File: src/rtl/mac_cluster_seq_if.sv
// Signal bundle around the MAC quad-cluster job sequencer: command, operand,
// cluster-side and result channels. master = sequencer view, slave = surrounding fabric/cluster.
interface mac_cluster_seq_if #(
  parameter int MIN_WIDTH  = 8,
  parameter int ACC_WIDTH  = 32,
  parameter int CONF_WIDTH = 2,
  parameter int LEN_W      = 16
);
  logic                              cmd_valid;
  logic                              cmd_ready;
  logic [1:0]                        cmd_mode;
  logic [LEN_W-1:0]                  cmd_len;
  logic [4*ACC_WIDTH-1:0]            cmd_init;
  logic                              op_valid;
  logic                              op_ready;
  logic [4*MIN_WIDTH-1:0]            op_a;
  logic [4*MIN_WIDTH-1:0]            op_b;
  logic                              mac_rst;
  logic                              mac_en;
  logic [4*ACC_WIDTH+CONF_WIDTH-1:0] mac_cfg;
  logic [4*MIN_WIDTH-1:0]            mac_a;
  logic [4*MIN_WIDTH-1:0]            mac_b;
  logic [4*ACC_WIDTH-1:0]            mac_out;
  logic                              res_valid;
  logic                              res_ready;
  logic [4*ACC_WIDTH-1:0]            res_data;
  logic                              busy;

  modport master (
    input  cmd_valid, cmd_mode, cmd_len, cmd_init, op_valid, op_a, op_b, mac_out, res_ready,
    output cmd_ready, op_ready, mac_rst, mac_en, mac_cfg, mac_a, mac_b, res_valid, res_data, busy
  );

  modport slave (
    output cmd_valid, cmd_mode, cmd_len, cmd_init, op_valid, op_a, op_b, mac_out, res_ready,
    input  cmd_ready, op_ready, mac_rst, mac_en, mac_cfg, mac_a, mac_b, res_valid, res_data, busy
  );
endinterface

File: src/rtl/mac_cluster_seq.sv
// Job sequencer for one MAC quad-cluster: command -> clear/config -> operand stream ->
// pipeline drain -> result handshake. Handshake outputs are registered from the next state.
module mac_cluster_seq #(
  parameter int MIN_WIDTH  = 8,
  parameter int ACC_WIDTH  = 32,
  parameter int CONF_WIDTH = 2,
  parameter int LEN_W      = 16,
  parameter int PIPE_LAT   = 3
) (
  input  logic              clk,
  input  logic              rst,
  mac_cluster_seq_if.master bus
);
  localparam int               DRN_W    = (PIPE_LAT > 1) ? $clog2(PIPE_LAT) : 1;
  localparam logic [DRN_W-1:0] DRN_LAST = DRN_W'(PIPE_LAT - 1);

  localparam logic [2:0] S_IDLE   = 3'd0;
  localparam logic [2:0] S_CLEAR  = 3'd1;
  localparam logic [2:0] S_RUN    = 3'd2;
  localparam logic [2:0] S_DRAIN  = 3'd3;
  localparam logic [2:0] S_RESULT = 3'd4;

  logic [2:0]                        state;
  logic [2:0]                        state_nxt;
  logic [LEN_W-1:0]                  beat_cnt;
  logic [DRN_W-1:0]                  drain_cnt;
  logic                              cmd_ready_q;
  logic                              op_ready_q;
  logic                              mac_rst_q;
  logic                              res_valid_q;
  logic                              busy_q;
  logic [4*ACC_WIDTH+CONF_WIDTH-1:0] mac_cfg_q;
  logic [4*ACC_WIDTH-1:0]            res_data_q;
  logic [1:0]                        mode_c;
  logic                              cmd_fire;
  logic                              beat_fire;
  logic                              res_fire;
  logic                              run_beat;

  // Reserved mode 11 is treated as quad.
  assign mode_c    = (bus.cmd_mode == 2'b11) ? 2'b10 : bus.cmd_mode;
  assign cmd_fire  = cmd_ready_q && bus.cmd_valid;
  assign beat_fire = op_ready_q && bus.op_valid;
  assign res_fire  = res_valid_q && bus.res_ready;

  always_comb begin
    state_nxt = state;
    case (state)
      S_IDLE:   if (cmd_fire) state_nxt = S_CLEAR;
      S_CLEAR:  state_nxt = (beat_cnt != '0) ? S_RUN : S_DRAIN;
      S_RUN:    if (beat_fire && (beat_cnt == LEN_W'(1))) state_nxt = S_DRAIN;
      S_DRAIN:  if (drain_cnt == '0) state_nxt = S_RESULT;
      S_RESULT: if (res_fire) state_nxt = S_IDLE;
      default:  state_nxt = S_IDLE;
    endcase
  end

  always_ff @(posedge clk or negedge rst) begin
    if (!rst) begin
      state       <= S_IDLE;
      beat_cnt    <= '0;
      drain_cnt   <= '0;
      cmd_ready_q <= 1'b0;
      op_ready_q  <= 1'b0;
      mac_rst_q   <= 1'b0;
      res_valid_q <= 1'b0;
      busy_q      <= 1'b0;
      mac_cfg_q   <= '0;
      res_data_q  <= '0;
    end else begin
      state       <= state_nxt;
      cmd_ready_q <= (state_nxt == S_IDLE);
      op_ready_q  <= (state_nxt == S_RUN);
      mac_rst_q   <= (state_nxt == S_CLEAR);
      res_valid_q <= (state_nxt == S_RESULT);
      busy_q      <= (state_nxt != S_IDLE);

      if (cmd_fire) begin
        beat_cnt  <= bus.cmd_len;
        mac_cfg_q <= {bus.cmd_init, CONF_WIDTH'(mode_c)};
      end else if (beat_fire) begin
        beat_cnt  <= beat_cnt - LEN_W'(1);
      end

      // Drain counter runs PIPE_LAT-1 down to 0; the zero cycle captures the cluster outputs.
      if ((state != S_DRAIN) && (state_nxt == S_DRAIN)) begin
        drain_cnt <= DRN_LAST;
      end else if (state == S_DRAIN) begin
        drain_cnt <= drain_cnt - DRN_W'(1);
      end

      if ((state == S_DRAIN) && (drain_cnt == '0)) begin
        res_data_q <= bus.mac_out;
      end
    end
  end

  // Operands pass straight through during RUN; drain cycles feed zeros that add nothing.
  assign run_beat      = (state == S_RUN) && bus.op_valid;
  assign bus.mac_en    = run_beat || (state == S_DRAIN);
  assign bus.mac_a     = run_beat ? bus.op_a : {4*MIN_WIDTH{1'b0}};
  assign bus.mac_b     = run_beat ? bus.op_b : {4*MIN_WIDTH{1'b0}};

  assign bus.cmd_ready = cmd_ready_q;
  assign bus.op_ready  = op_ready_q;
  assign bus.mac_rst   = mac_rst_q;
  assign bus.mac_cfg   = mac_cfg_q;
  assign bus.res_valid = res_valid_q;
  assign bus.res_data  = res_data_q;
  assign bus.busy      = busy_q;
endmodule

File: src/flat_wrapper.sv
// flat-port wrapper written by rule: the top's interface ports become plain ports
module mac_cluster_seq_flat 
#(
  parameter int MIN_WIDTH  = 8,
  parameter int ACC_WIDTH  = 32,
  parameter int CONF_WIDTH = 2,
  parameter int LEN_W      = 16,
  parameter int PIPE_LAT   = 3
)
  (clk, rst, bus_cmd_valid, bus_cmd_mode, bus_cmd_len, bus_cmd_init, bus_op_valid, bus_op_a, bus_op_b, bus_mac_out, bus_res_ready, bus_cmd_ready, bus_op_ready, bus_mac_rst, bus_mac_en, bus_mac_cfg, bus_mac_a, bus_mac_b, bus_res_valid, bus_res_data, bus_busy);
  mac_cluster_seq_if #(.MIN_WIDTH(MIN_WIDTH), .ACC_WIDTH(ACC_WIDTH), .CONF_WIDTH(CONF_WIDTH), .LEN_W(LEN_W)) bus_i ();
  input  logic clk;
  input  logic rst;
  input wire logic [$bits(bus_i.cmd_valid)-1:0] bus_cmd_valid;
  input wire logic [$bits(bus_i.cmd_mode)-1:0] bus_cmd_mode;
  input wire logic [$bits(bus_i.cmd_len)-1:0] bus_cmd_len;
  input wire logic [$bits(bus_i.cmd_init)-1:0] bus_cmd_init;
  input wire logic [$bits(bus_i.op_valid)-1:0] bus_op_valid;
  input wire logic [$bits(bus_i.op_a)-1:0] bus_op_a;
  input wire logic [$bits(bus_i.op_b)-1:0] bus_op_b;
  input wire logic [$bits(bus_i.mac_out)-1:0] bus_mac_out;
  input wire logic [$bits(bus_i.res_ready)-1:0] bus_res_ready;
  output wire logic [$bits(bus_i.cmd_ready)-1:0] bus_cmd_ready;
  output wire logic [$bits(bus_i.op_ready)-1:0] bus_op_ready;
  output wire logic [$bits(bus_i.mac_rst)-1:0] bus_mac_rst;
  output wire logic [$bits(bus_i.mac_en)-1:0] bus_mac_en;
  output wire logic [$bits(bus_i.mac_cfg)-1:0] bus_mac_cfg;
  output wire logic [$bits(bus_i.mac_a)-1:0] bus_mac_a;
  output wire logic [$bits(bus_i.mac_b)-1:0] bus_mac_b;
  output wire logic [$bits(bus_i.res_valid)-1:0] bus_res_valid;
  output wire logic [$bits(bus_i.res_data)-1:0] bus_res_data;
  output wire logic [$bits(bus_i.busy)-1:0] bus_busy;
  assign bus_i.cmd_valid = bus_cmd_valid;
  assign bus_i.cmd_mode = bus_cmd_mode;
  assign bus_i.cmd_len = bus_cmd_len;
  assign bus_i.cmd_init = bus_cmd_init;
  assign bus_i.op_valid = bus_op_valid;
  assign bus_i.op_a = bus_op_a;
  assign bus_i.op_b = bus_op_b;
  assign bus_i.mac_out = bus_mac_out;
  assign bus_i.res_ready = bus_res_ready;
  assign bus_cmd_ready = bus_i.cmd_ready;
  assign bus_op_ready = bus_i.op_ready;
  assign bus_mac_rst = bus_i.mac_rst;
  assign bus_mac_en = bus_i.mac_en;
  assign bus_mac_cfg = bus_i.mac_cfg;
  assign bus_mac_a = bus_i.mac_a;
  assign bus_mac_b = bus_i.mac_b;
  assign bus_res_valid = bus_i.res_valid;
  assign bus_res_data = bus_i.res_data;
  assign bus_busy = bus_i.busy;
  mac_cluster_seq #(.MIN_WIDTH(MIN_WIDTH), .ACC_WIDTH(ACC_WIDTH), .CONF_WIDTH(CONF_WIDTH), .LEN_W(LEN_W), .PIPE_LAT(PIPE_LAT)) u_core (.clk(clk), .rst(rst), .bus(bus_i));
endmodule
File: config.mk
export PLATFORM = asap7
export DESIGN_NAME = mac_cluster_seq_flat
export DESIGN_NICKNAME = d
export VERILOG_FILES = /design/src/rtl/mac_cluster_seq_if.sv /design/src/rtl/mac_cluster_seq.sv /design/src/flat_wrapper.sv
export SDC_FILE = /design/constraint.sdc
export NUM_CORES = 1
export LEC_CHECK = 0
export BUFFER_PORTS_ARGS = -buffer_cell BUFx2_ASAP7_75t_R
export CORE_UTILIZATION = 44
export CORNER = BC
export CTS_CLUSTER_SIZE = 8
export DETAILED_ROUTE_END_ITERATION = 8
export GPL_TIMING_DRIVEN = 0
export HOLD_SLACK_MARGIN = 10.0
export PLACE_DENSITY_LB_ADDON = 0.05
export SLEW_MARGIN = 20
export SYNTH_ARGS = -nofsm -noshare
export SYNTH_HDL_FRONTEND = slang
export SYNTH_SLANG_ARGS = --single-unit
File: constraint.sdc
# times in ps, capacitances in fF
create_clock -name clk -period 196 [get_ports clk]
set_input_delay 39.2 -clock clk [delete_from_list [all_inputs] [get_ports clk]]
set_output_delay 39.2 -clock clk [all_outputs]
set_load 1 [all_outputs]
# Word level (Yosys, flattened, before mapping)
# Index checks and enable logic that the tools add are counted.
dict set report word_totals {
  elab_cells 51
  register_bits 284
}
dict set report classes {
  mux 13
  eq_ne 11
  addsub 2
  n_reduce_logical 15
}
# cell n
set op_table {}
lappend op_table {{$mux W32} 2}
lappend op_table {{$mux W16} 2}
lappend op_table {{$eq A16 B1 Y1 const B} 1}
lappend op_table {{$reduce_bool A16 Y1} 1}
lappend op_table {{$sub A16 B1 Y16 const B} 1}
lappend op_table {{$pmux W3 S5} 1}
lappend op_table {{$eq A3 B2 Y1 const B} 4}
lappend op_table {{$mux W3} 4}
lappend op_table {{$logic_and A1 B1 Y1} 7}
lappend op_table {{$eq A3 B1 Y1 const B} 2}
lappend op_table {{$eq A3 B3 Y1 const B} 2}
lappend op_table {{$logic_not A3 Y1} 2}
lappend op_table {{$mux W2} 3}
lappend op_table {{$reduce_bool A2 Y1} 2}
lappend op_table {{$ne A3 B2 Y1 const B} 1}
lappend op_table {{$reduce_bool A3 Y1} 1}
lappend op_table {{$eq A2 B2 Y1 const B} 1}
lappend op_table {{$logic_not A2 Y1} 1}
lappend op_table {{$sub A2 B1 Y2 const B} 1}
lappend op_table {{$logic_or A1 B1 Y1} 1}
lappend op_table {{$mux W1} 1}

# Logic depth before layout (Yosys ltp)
# Gate-level depths: netlist of the first run.
dict set report depth {
  depth_word 7
  mapped_depth 7
}

# Worst setup path before layout of the first run
# OpenSTA, ideal clock, no wires.
dict set report synth_timing {
  kind {register -> output}
  from {register u_core.state[1]}
  to {output port bus_mac_a[0]}
  path_stages_with_launch 6
  setup_slack_ps -1.9
  arrival_time_ps 158.7
  n_path_buf 2
  required_ps 156.8
  cell_sequence {DFFASRHQNx1 > INVx1 > AND4x1 > BUFx2 > BUFx2 > AND2x2}
}
dict set report synth_between {
  elab_chain_len 3
}
# item line_no
set synth_rtl {}
lappend synth_rtl {{from (decl)} mac_cluster_seq.sv:23} ;# logic [2:0] state;
lappend synth_rtl {{from (signal assigned)} mac_cluster_seq.sv:71} ;# state <= state_nxt;
lappend synth_rtl {{$eq A3 B2 Y1} mac_cluster_seq.sv:99} ;# assign run_beat = (state == S_RUN) && bus.op_valid;
lappend synth_rtl {{$logic_and A1 B1 Y1} mac_cluster_seq.sv:99}
lappend synth_rtl {{$mux W32} mac_cluster_seq.sv:101} ;# assign bus.mac_a = run_beat ? bus.op_a : {4*MIN_WIDTH{1'b0}};
lappend synth_rtl {{to (decl)} flat_wrapper.sv:28} ;# output wire logic [$bits(bus_i.mac_a)-1:0] bus_mac_a;
# Every way passes these cells.

==> out/results.tsv, run 1 <==
stage	metric	value	unit
outcome	status	finished, violations left	
outcome	violations	negative setup slack	
hold_path	worstHoldPathCells	5	
pwr	p_int	8.542	mW
yosys	postSynthCellCount	1334	
cts	cts_max_level	2	
pwr	p_leak	197.4	nW
sta	max_clock_freq	3.709	GHz
layout	final_cell_mix	1525 x BUFx2, 283 x DFFASRHQNx1, 283 x TIEHIx1	
cts	clock_path_buffers	3	
die	std_cell_rows	77	
sta	relSlewSlack	43.97	%
setup_path	reg2reg_from	u_core.bus.res_valid$_DFF_PN0_	
drt	avgViaCountPerCell	6.294	
die	coreArea	433.3	µm²
setup_path	rrSetupSlack	-65	ps
drt	wirelength	7.668	mm
hold_path	hp-start	bus_mac_out[49]	
setup_path	cp_max_fo	10	
die	die_y	22.87	µm
sta	setup_ws	-73.59	ps
setup_path	cp-end-kind	output port	
layout	n_antenna_cell	0	
cts	cts_tree	done	
sta	finalSetupViolations	194	
setup_path	arrival	230	ps
pwr	vdd_drop_max	16.10	mV
place	portBuffers	669	
grt	track_usage	15.38	%
pwr	seq_power_share	32.0	%
sta	rsz0062_at_grt	yes	
sta	fin_crit_sh	137.5	%
pwr	power	12.65	mW
setup_path	cp_slowest_cell	DFFASRHQNx1	
setup_path	max_stage_delay	42	ps
yosys	seq_area_frac_synth	55.97	%
pwr	clkPwrFrac	13.5	%
setup_path	cp_cell_sequence	BUFx6f > AND4x2 > BUFx6f > BUFx6f > AND2x2 > BUFx2	
setup_path	crit_top_cell	BUFx6f	
setup_path	required	157	ps
die	start_util	44.23	%
drt	route.detailed.drc	0	
layout	drive_above_1_share	62.98	%
cts	cts_root_buf	BUFx4	
setup_path	r2r-end	u_core.bus.res_data[99]$_DFFE_PN0P_	
yosys	ys_warn_count	1	
die	num_io_pins	671	
cts	clock_sinks	283	
hold_path	min_to	u_core.bus.res_data[49]$_DFFE_PN0P_	
yosys	syn_avg_cell_area	0.1437	µm²
grt	grt_max_degree	84	
setup_path	path_buf_inv	4	
hold_path	holdCritPathClass	primary input to register	
pwr	p_switching	4.110	mW
grt	grt_pass1_vias	18040	
run	drv_cap	0	
layout	stdcell_area	342.9	µm²
sta	worst_pin_slew	179.3	ps
drt	ant_nets	0	
cts	path_clk_slew	10	ps
setup_path	critPathTopFamily	buffers and inverters	
drt	num_vias	21300	
sta	min_period	269.6	ps
yosys	syn_area	191.7	µm²
drt	dr.pass1.iters	4	
die	die_area	523.1	µm²
yosys	synth-async-reset-ratio	100.0	%
sta	fin_skew	4.498	ps
setup_path	path_class	register to output port	
pwr	powerDensity	36900	mW/mm²
sta	slew_violations	0	
drt	wire_per_inst	2.265	µm
place	finalWeightedCongestion	0.6832	
sta	hold_viol	0	
sta	hold-worst-slack	15.75	ps
layout	num-nets-final	3572	
yosys	synth_ff_type	DFFASRHQNx1	
setup_path	reg2reg_depth	14	
layout	areaGrowthSynthToFinish	78.91	%
setup_path	start_kind	register	
layout	nFillCells	1869	
place	dp_hpwl	4.806	mm
place	place_area	258.3	µm²
yosys	synth_seq_cells	283	
pwr	switching_share	32.49	%
layout	layout_commonest_cell	BUFx2	
grt	grt_pass1_wl	10.16	mm
die	die_x	22.87	µm
place	dp_slack	-39.43	ps
cts	cts_buffers	41	
pwr	combPwrFrac	54.5	%
cts	clkLatencyLatePin	74	ps
grt	grt_overflow_total	0	
yosys	ys_types	35	
drt	drtIter0Drc	408	
## cells in the mapped netlist (2+ instances only)
master / count / area, µm²
DFFASRHQNx1: 283 / 107.3
INVx1: 273 / 11.94
AND2x2: 198 / 17.32
AO21x1: 172 / 15.05
AND3x1: 152 / 13.30
AO21x2: 100 / 10.21
BUFx2: 58 / 4.228
BUFx6f: 18 / 2.624
XNOR2x2: 13 / 2.085
AND4x1: 10 / 1.021
BUFx3: 10 / 0.8748
NAND2x1: 6 / 0.5249
AND5x1: 5 / 0.5832
OR2x2: 4 / 0.3499
NOR2x1: 3 / 0.2624
OA21x2: 3 / 0.3062
OR3x1: 3 / 0.2624
AND5x2: 2 / 0.5832
AO31x2: 2 / 0.4666
BUFx4f: 2 / 0.2333
NAND3x1: 2 / 0.3208
OA211x2: 2 / 0.2333
## stage by stage
stage | TNS [ps] | util [%] | instances
6_report | -11530 | 79.13 | 3385
5_1_grt | -12997 | 79.13 | 3385
4_1_cts | -11677 | 72.53 | 3029
3_5_place_dp | -1810 | 59.61 | 2442
3_3_place_gp | -57159 | 59.37 | 2439
2_1_floorplan | -93.06 | - | 1616
## registers in the layout (all words and copies together), names as in the netlist
name,cells
u_core.beat_cnt,16
u_core.bus.busy,1
u_core.bus.cmd_ready,1
u_core.bus.mac_cfg,130
u_core.bus.mac_rst,1
u_core.bus.op_ready,1
u_core.bus.res_data,128
u_core.bus.res_valid,1
u_core.drain_cnt,2
u_core.state,2
## metal layers
metal / wire, µm / up-vias / part of all wire [%] / global-route usage [%]
M1: - / 7639 / - / -
M2: 2231 / 10880 / 29 / 32.25
M3: 3555 / 2247 / 46 / 28.04
M4: 1363 / 508 / 18 / 9.223
M5: 476 / 18 / 6.2 / 6.724
M6: 37 / 8 / 0.48 / 0.8026
M7: 3 / - / 0.039 / 0
## power by group through the flow
| stage | clock [mW] | sequential (mW) | combinational [mW] |
|---|---|---|---|
| after floorplan | 0 | 4.03 | 3.66 |
| after global placement | 0 | 4.09 | 5.50 |
| after detailed placement | 0 | 4.07 | 5.54 |
| after CTS | 1.71 | 4.02 | 6.39 |
| after global routing | 1.79 | 4.09 | 7.12 |
| final | 1.71 | 4.05 | 6.90 |
## how the worst max path moves through the flow
stage	startpoint	slack [ps]	cells after the start	end
6_report	u_core.bus.res_valid$_DFF_PN0_	-74	6	bus_mac_b[19]
5_1_grt	u_core.state[1]$_DFF_PN0_	-84	6	bus_mac_b[19]
4_1_cts	u_core.bus.res_valid$_DFF_PN0_	-76	6	bus_mac_a[9]
3_5_place_dp	u_core.state[1]$_DFF_PN0_	-39	6	bus_mac_a[0]
3_3_place_gp	rst	-217	1	u_core.bus.mac_cfg[103]$_DFFE_PN0P_
2_1_floorplan	u_core.state[1]$_DFF_PN0_	-2	5	bus_mac_a[0]
## what timing repair did
item	4_1_cts	5_1_grt
hold buffers	507	347
endpoints found under the setup margin	153	300
gates cloned	17	5
resized for setup	213	68
endpoints found under the hold margin	358	216
pin swaps	27	9
setup buffers	20	12
## final cells by class
cell class                 instances  area [µm²]  share of cell area [%]
tie                              283       12.38                   3.610
multi-input combinational        688       68.64                   20.02
tap                              154       4.491                   1.310
timing repair buffer            1575       120.9                   35.25
buffer                            83       9.856                   2.874
sequential                       283       107.3                   31.29
clock inverter                     2      0.1604                 0.04677
clock buffer                      43       7.159                   2.088
inverter                         274       12.07                   3.521
## worst reg2reg max path: stages (launching register included)
cell	delay [ps]
DFFASRHQNx1	42
BUFx6f	15
BUFx6f	11
BUFx6f	10
BUFx6f	11
BUFx6f	11
BUFx12f	12
INVx5	5
BUFx6f	12
OR4x2	36
BUFx3	19
BUFx6f	15
BUFx12f	21
AND2x2	14
AO21x2	18
## cells by family (layout without fill, tap and decap cells)
family | Yosys count | count (layout) | share of synthesized area [%]
buffers and inverters | 362 | 1977 | 10.43
DFF | 283 | 283 | 55.97
and+or+nand+nor | 390 | 390 | 18.34
other | 1 | 283 | 0.02282
xor gates and xnor gates | 15 | 15 | 1.263
AOI/OAI and AO/OA | 283 | 283 | 13.97
No activity file was read; power rests on OpenSTA's default activity.
==> inputs of run 2 (changes only) <==
Settings changed: GPL_TIMING_DRIVEN 0 to 1, RECOVER_POWER set to 25.
==> out/results.tsv, run 2 (synthesis results as in run 1) <==
stage	metric	value	unit	change
die	coreArea	433.3	µm²	unchanged
pwr	p_leak	175.1	nW	-11%
outcome	violations	negative setup slack		
sta	rsz0062_at_grt	yes		
cts	cts_root_buf	BUFx4		
drt	routedLengthm2	2.187	mm	-2.0%
drt	wl_m3	3.437	mm	-3.3%
sta	worst_pin_slew	186.8	ps	+7.542 ps
setup_path	critPathTopFamily	simple AND/OR/NAND/NOR gates		
drt	num_vias	21070		-1.1%
sta	hold-worst-slack	14.42	ps	-1.322 ps
layout	nFillCells	1925		+3.0%
setup_path	cp-end-kind	output port		
layout	drive_above_1_share	61.96	%	-1.0 points
layout	finalNonFillerCells	3293		-2.7%
drt	ant_nets	0		unchanged
grt	grt_max_degree	50		-40%
run	drv_cap	0		unchanged
cts	cts_buffers	41		unchanged
grt	grt_overflow_total	0		unchanged
die	die_area	523.1	µm²	unchanged
sta	relSlewSlack	41.61	%	-2.4 points
grt	track_usage	14.83	%	-0.55 points
cts	cts_tree	done		
place	finalWeightedCongestion	0.7195		+5.3%
drt	wirelength	7.392	mm	-3.6%
outcome	status	finished, violations left		
die	die_y	22.87	µm	unchanged
drt	route.detailed.drc	0		unchanged
place	dp_cells	2403		-1.6%
setup_path	arrival	227	ps	-4 ps
layout	largest_reg_flops	130		unchanged
pwr	vdd_drop_max	15.44	mV	-4.1%
hold_path	holdCritPathClass	primary input to register		
setup_path	cp_cell_sequence	INVx1 > AND4x2 > BUFx10 > AND2x2 > BUFx2		
drt	drtIter0Drc	519		+27%
die	num_io_pins	671		unchanged
grt	grt_pass1_vias	17520		-2.9%
cts	clkLatencyLatePin	72	ps	about the same
setup_path	cp_slowest_cell	DFFASRHQNx1		
layout	areaGrowthSynthToFinish	71.38	%	
cts	cts_max_level	2		unchanged
die	start_util	44.23	%	unchanged
setup_path	required	157	ps	about the same
sta	max_clock_freq	3.763	GHz	+1.4%
die	die_x	22.87	µm	unchanged
cts	path_clk_slew	10	ps	about the same
sta	fin_crit_sh	135.6	%	-2.0 points
layout	final_cell_mix	1487 x BUFx2, 283 x DFFASRHQNx1, 283 x TIEHIx1		
setup_path	path_class	register to output port		
setup_path	start_kind	register		
die	std_cell_rows	77		unchanged
grt	grt_pass1_wl	9.834	mm	-3.2%
drt	avgViaCountPerCell	6.399		+1.7%
drt	dr.pass1.iters	4		unchanged
sta	setup_ws	-69.75	ps	+3.836 ps
sta	hold_viol	0		unchanged
setup_path	max_stage_delay	42	ps	about the same
drt	wire_per_inst	2.245	µm	-0.91%
sta	slew_violations	0		unchanged
setup_path	path_buf_inv	3		-1
layout	layout_commonest_cell	BUFx2		
sta	min_period	265.8	ps	-3.837 ps
setup_path	cp_max_fo	19		+9
layout	n_antenna_cell	0		unchanged
drt	m4_length	1.283	mm	-5.9%
place	dp_hpwl	4.768	mm	-0.79%
cts	clock_sinks	283		unchanged
sta	finalSetupViolations	66		-66%
pwr	powerDensity	36690	mW/mm²	-0.55%
layout	num-nets-final	3483		-2.5%
cts	clock_path_buffers	3		unchanged
place	portBuffers	670		+0.15%
sta	fin_skew	3.874	ps	-0.6238 ps
pwr	power	12.05	mW	-4.7%
run 2: cell types whose count changed in the layout (fill, tap and decap cells not counted), moves of 2 or more:
cell / delta
BUFx8: -3
BUFx12f: -4
AND2x4: -58
BUFx16f: -3
BUFx2: -38
AND2x2: +58
BUFx3: -5
BUFx6f: -39
BUFx10: +2
run 2: path summary, 6_finish.rpt:
path                                                startpoint                             endpoint  slack (ps)  depth (start not counted)
max                                  u_core.state[1]$_DFF_PN0_                        bus_mac_a[10]         -70                          5
min                                           bus_cmd_init[44]   u_core.bus.mac_cfg[46]$_DFFE_PN0P_          14                          5
max reg2reg                          u_core.state[1]$_DFF_PN0_  u_core.bus.res_data[25]$_DFFE_PN0P_         0.1                          7
min reg2reg                u_core.bus.mac_cfg[101]$_DFFE_PN0P_  u_core.bus.mac_cfg[101]$_DFFE_PN0P_          48                          2
max in group asynchronous                                  rst   u_core.bus.mac_cfg[68]$_DFFE_PN0P_          95                          4
min in group asynchronous                                  rst  u_core.bus.res_data[31]$_DFFE_PN0P_          28                          4
run 2: metrics by stage:
| step | setup slack (ps) | TNS, ps | area (µm²) | util [%] |
|---|---|---|---|---|
| 2_1_floorplan | -1.861 | -93.06 | 204.0 | - |
| 3_3_place_gp | 5.695 | 0 | 255.7 | 59.00 |
| 3_5_place_dp | 3.610 | 0 | 255.7 | 59.00 |
| 4_1_cts | -72.23 | -4601 | 302.1 | 69.70 |
| 5_1_grt | -81.73 | -5124 | 328.5 | 75.80 |
| 6_report | -69.75 | -4213 | 328.5 | 75.80 |
run 2: report_power, final:
part | switching, mW | internal (mW)
Combinational | 2.80 | 3.59
Clock | 0.756 | 0.889
Sequential | 0.377 | 3.65
Total | 3.93 | 8.12
run 2: worst register-to-register path: stages (launching register included):
cell,delay [ps]
DFFASRHQNx1,42
BUFx3,17
BUFx6f,14
OR4x2,38
BUFx6f,21
BUFx12f,16
AND2x2,23
AO21x2,18
run 2: timing repair:
item,in CTS,in global routing
setup endpoints to repair,68,250
hold buffers,494,331
setup buffers,9,10
pin swaps,9,31
endpoints found under the hold margin,305,210
gates resized for setup,63,48
gates cloned,6,5
run 2: layout make-up:
cell class | count | area [µm²] | share of cell area, %
inverter | 274 | 12.07 | 3.675
tie | 283 | 12.38 | 3.768
clock buffer | 41 | 6.809 | 2.073
multi-input combinational | 688 | 65.44 | 19.92
tap | 154 | 4.491 | 1.367
sequential | 283 | 107.3 | 32.66
clock inverter | 1 | 0.08748 | 0.02663
timing repair buffer | 1569 | 119.9 | 36.51
run 2: layer usage:
layer	up-vias	share of wire (%)	global-route usage, %
M7	-	0	0
M6	6	0.61	1.499
M5	12	5.9	5.679
M4	514	17	7.863
M3	2348	46	26.68
M2	10730	30	32.85
M1	7459	-	-
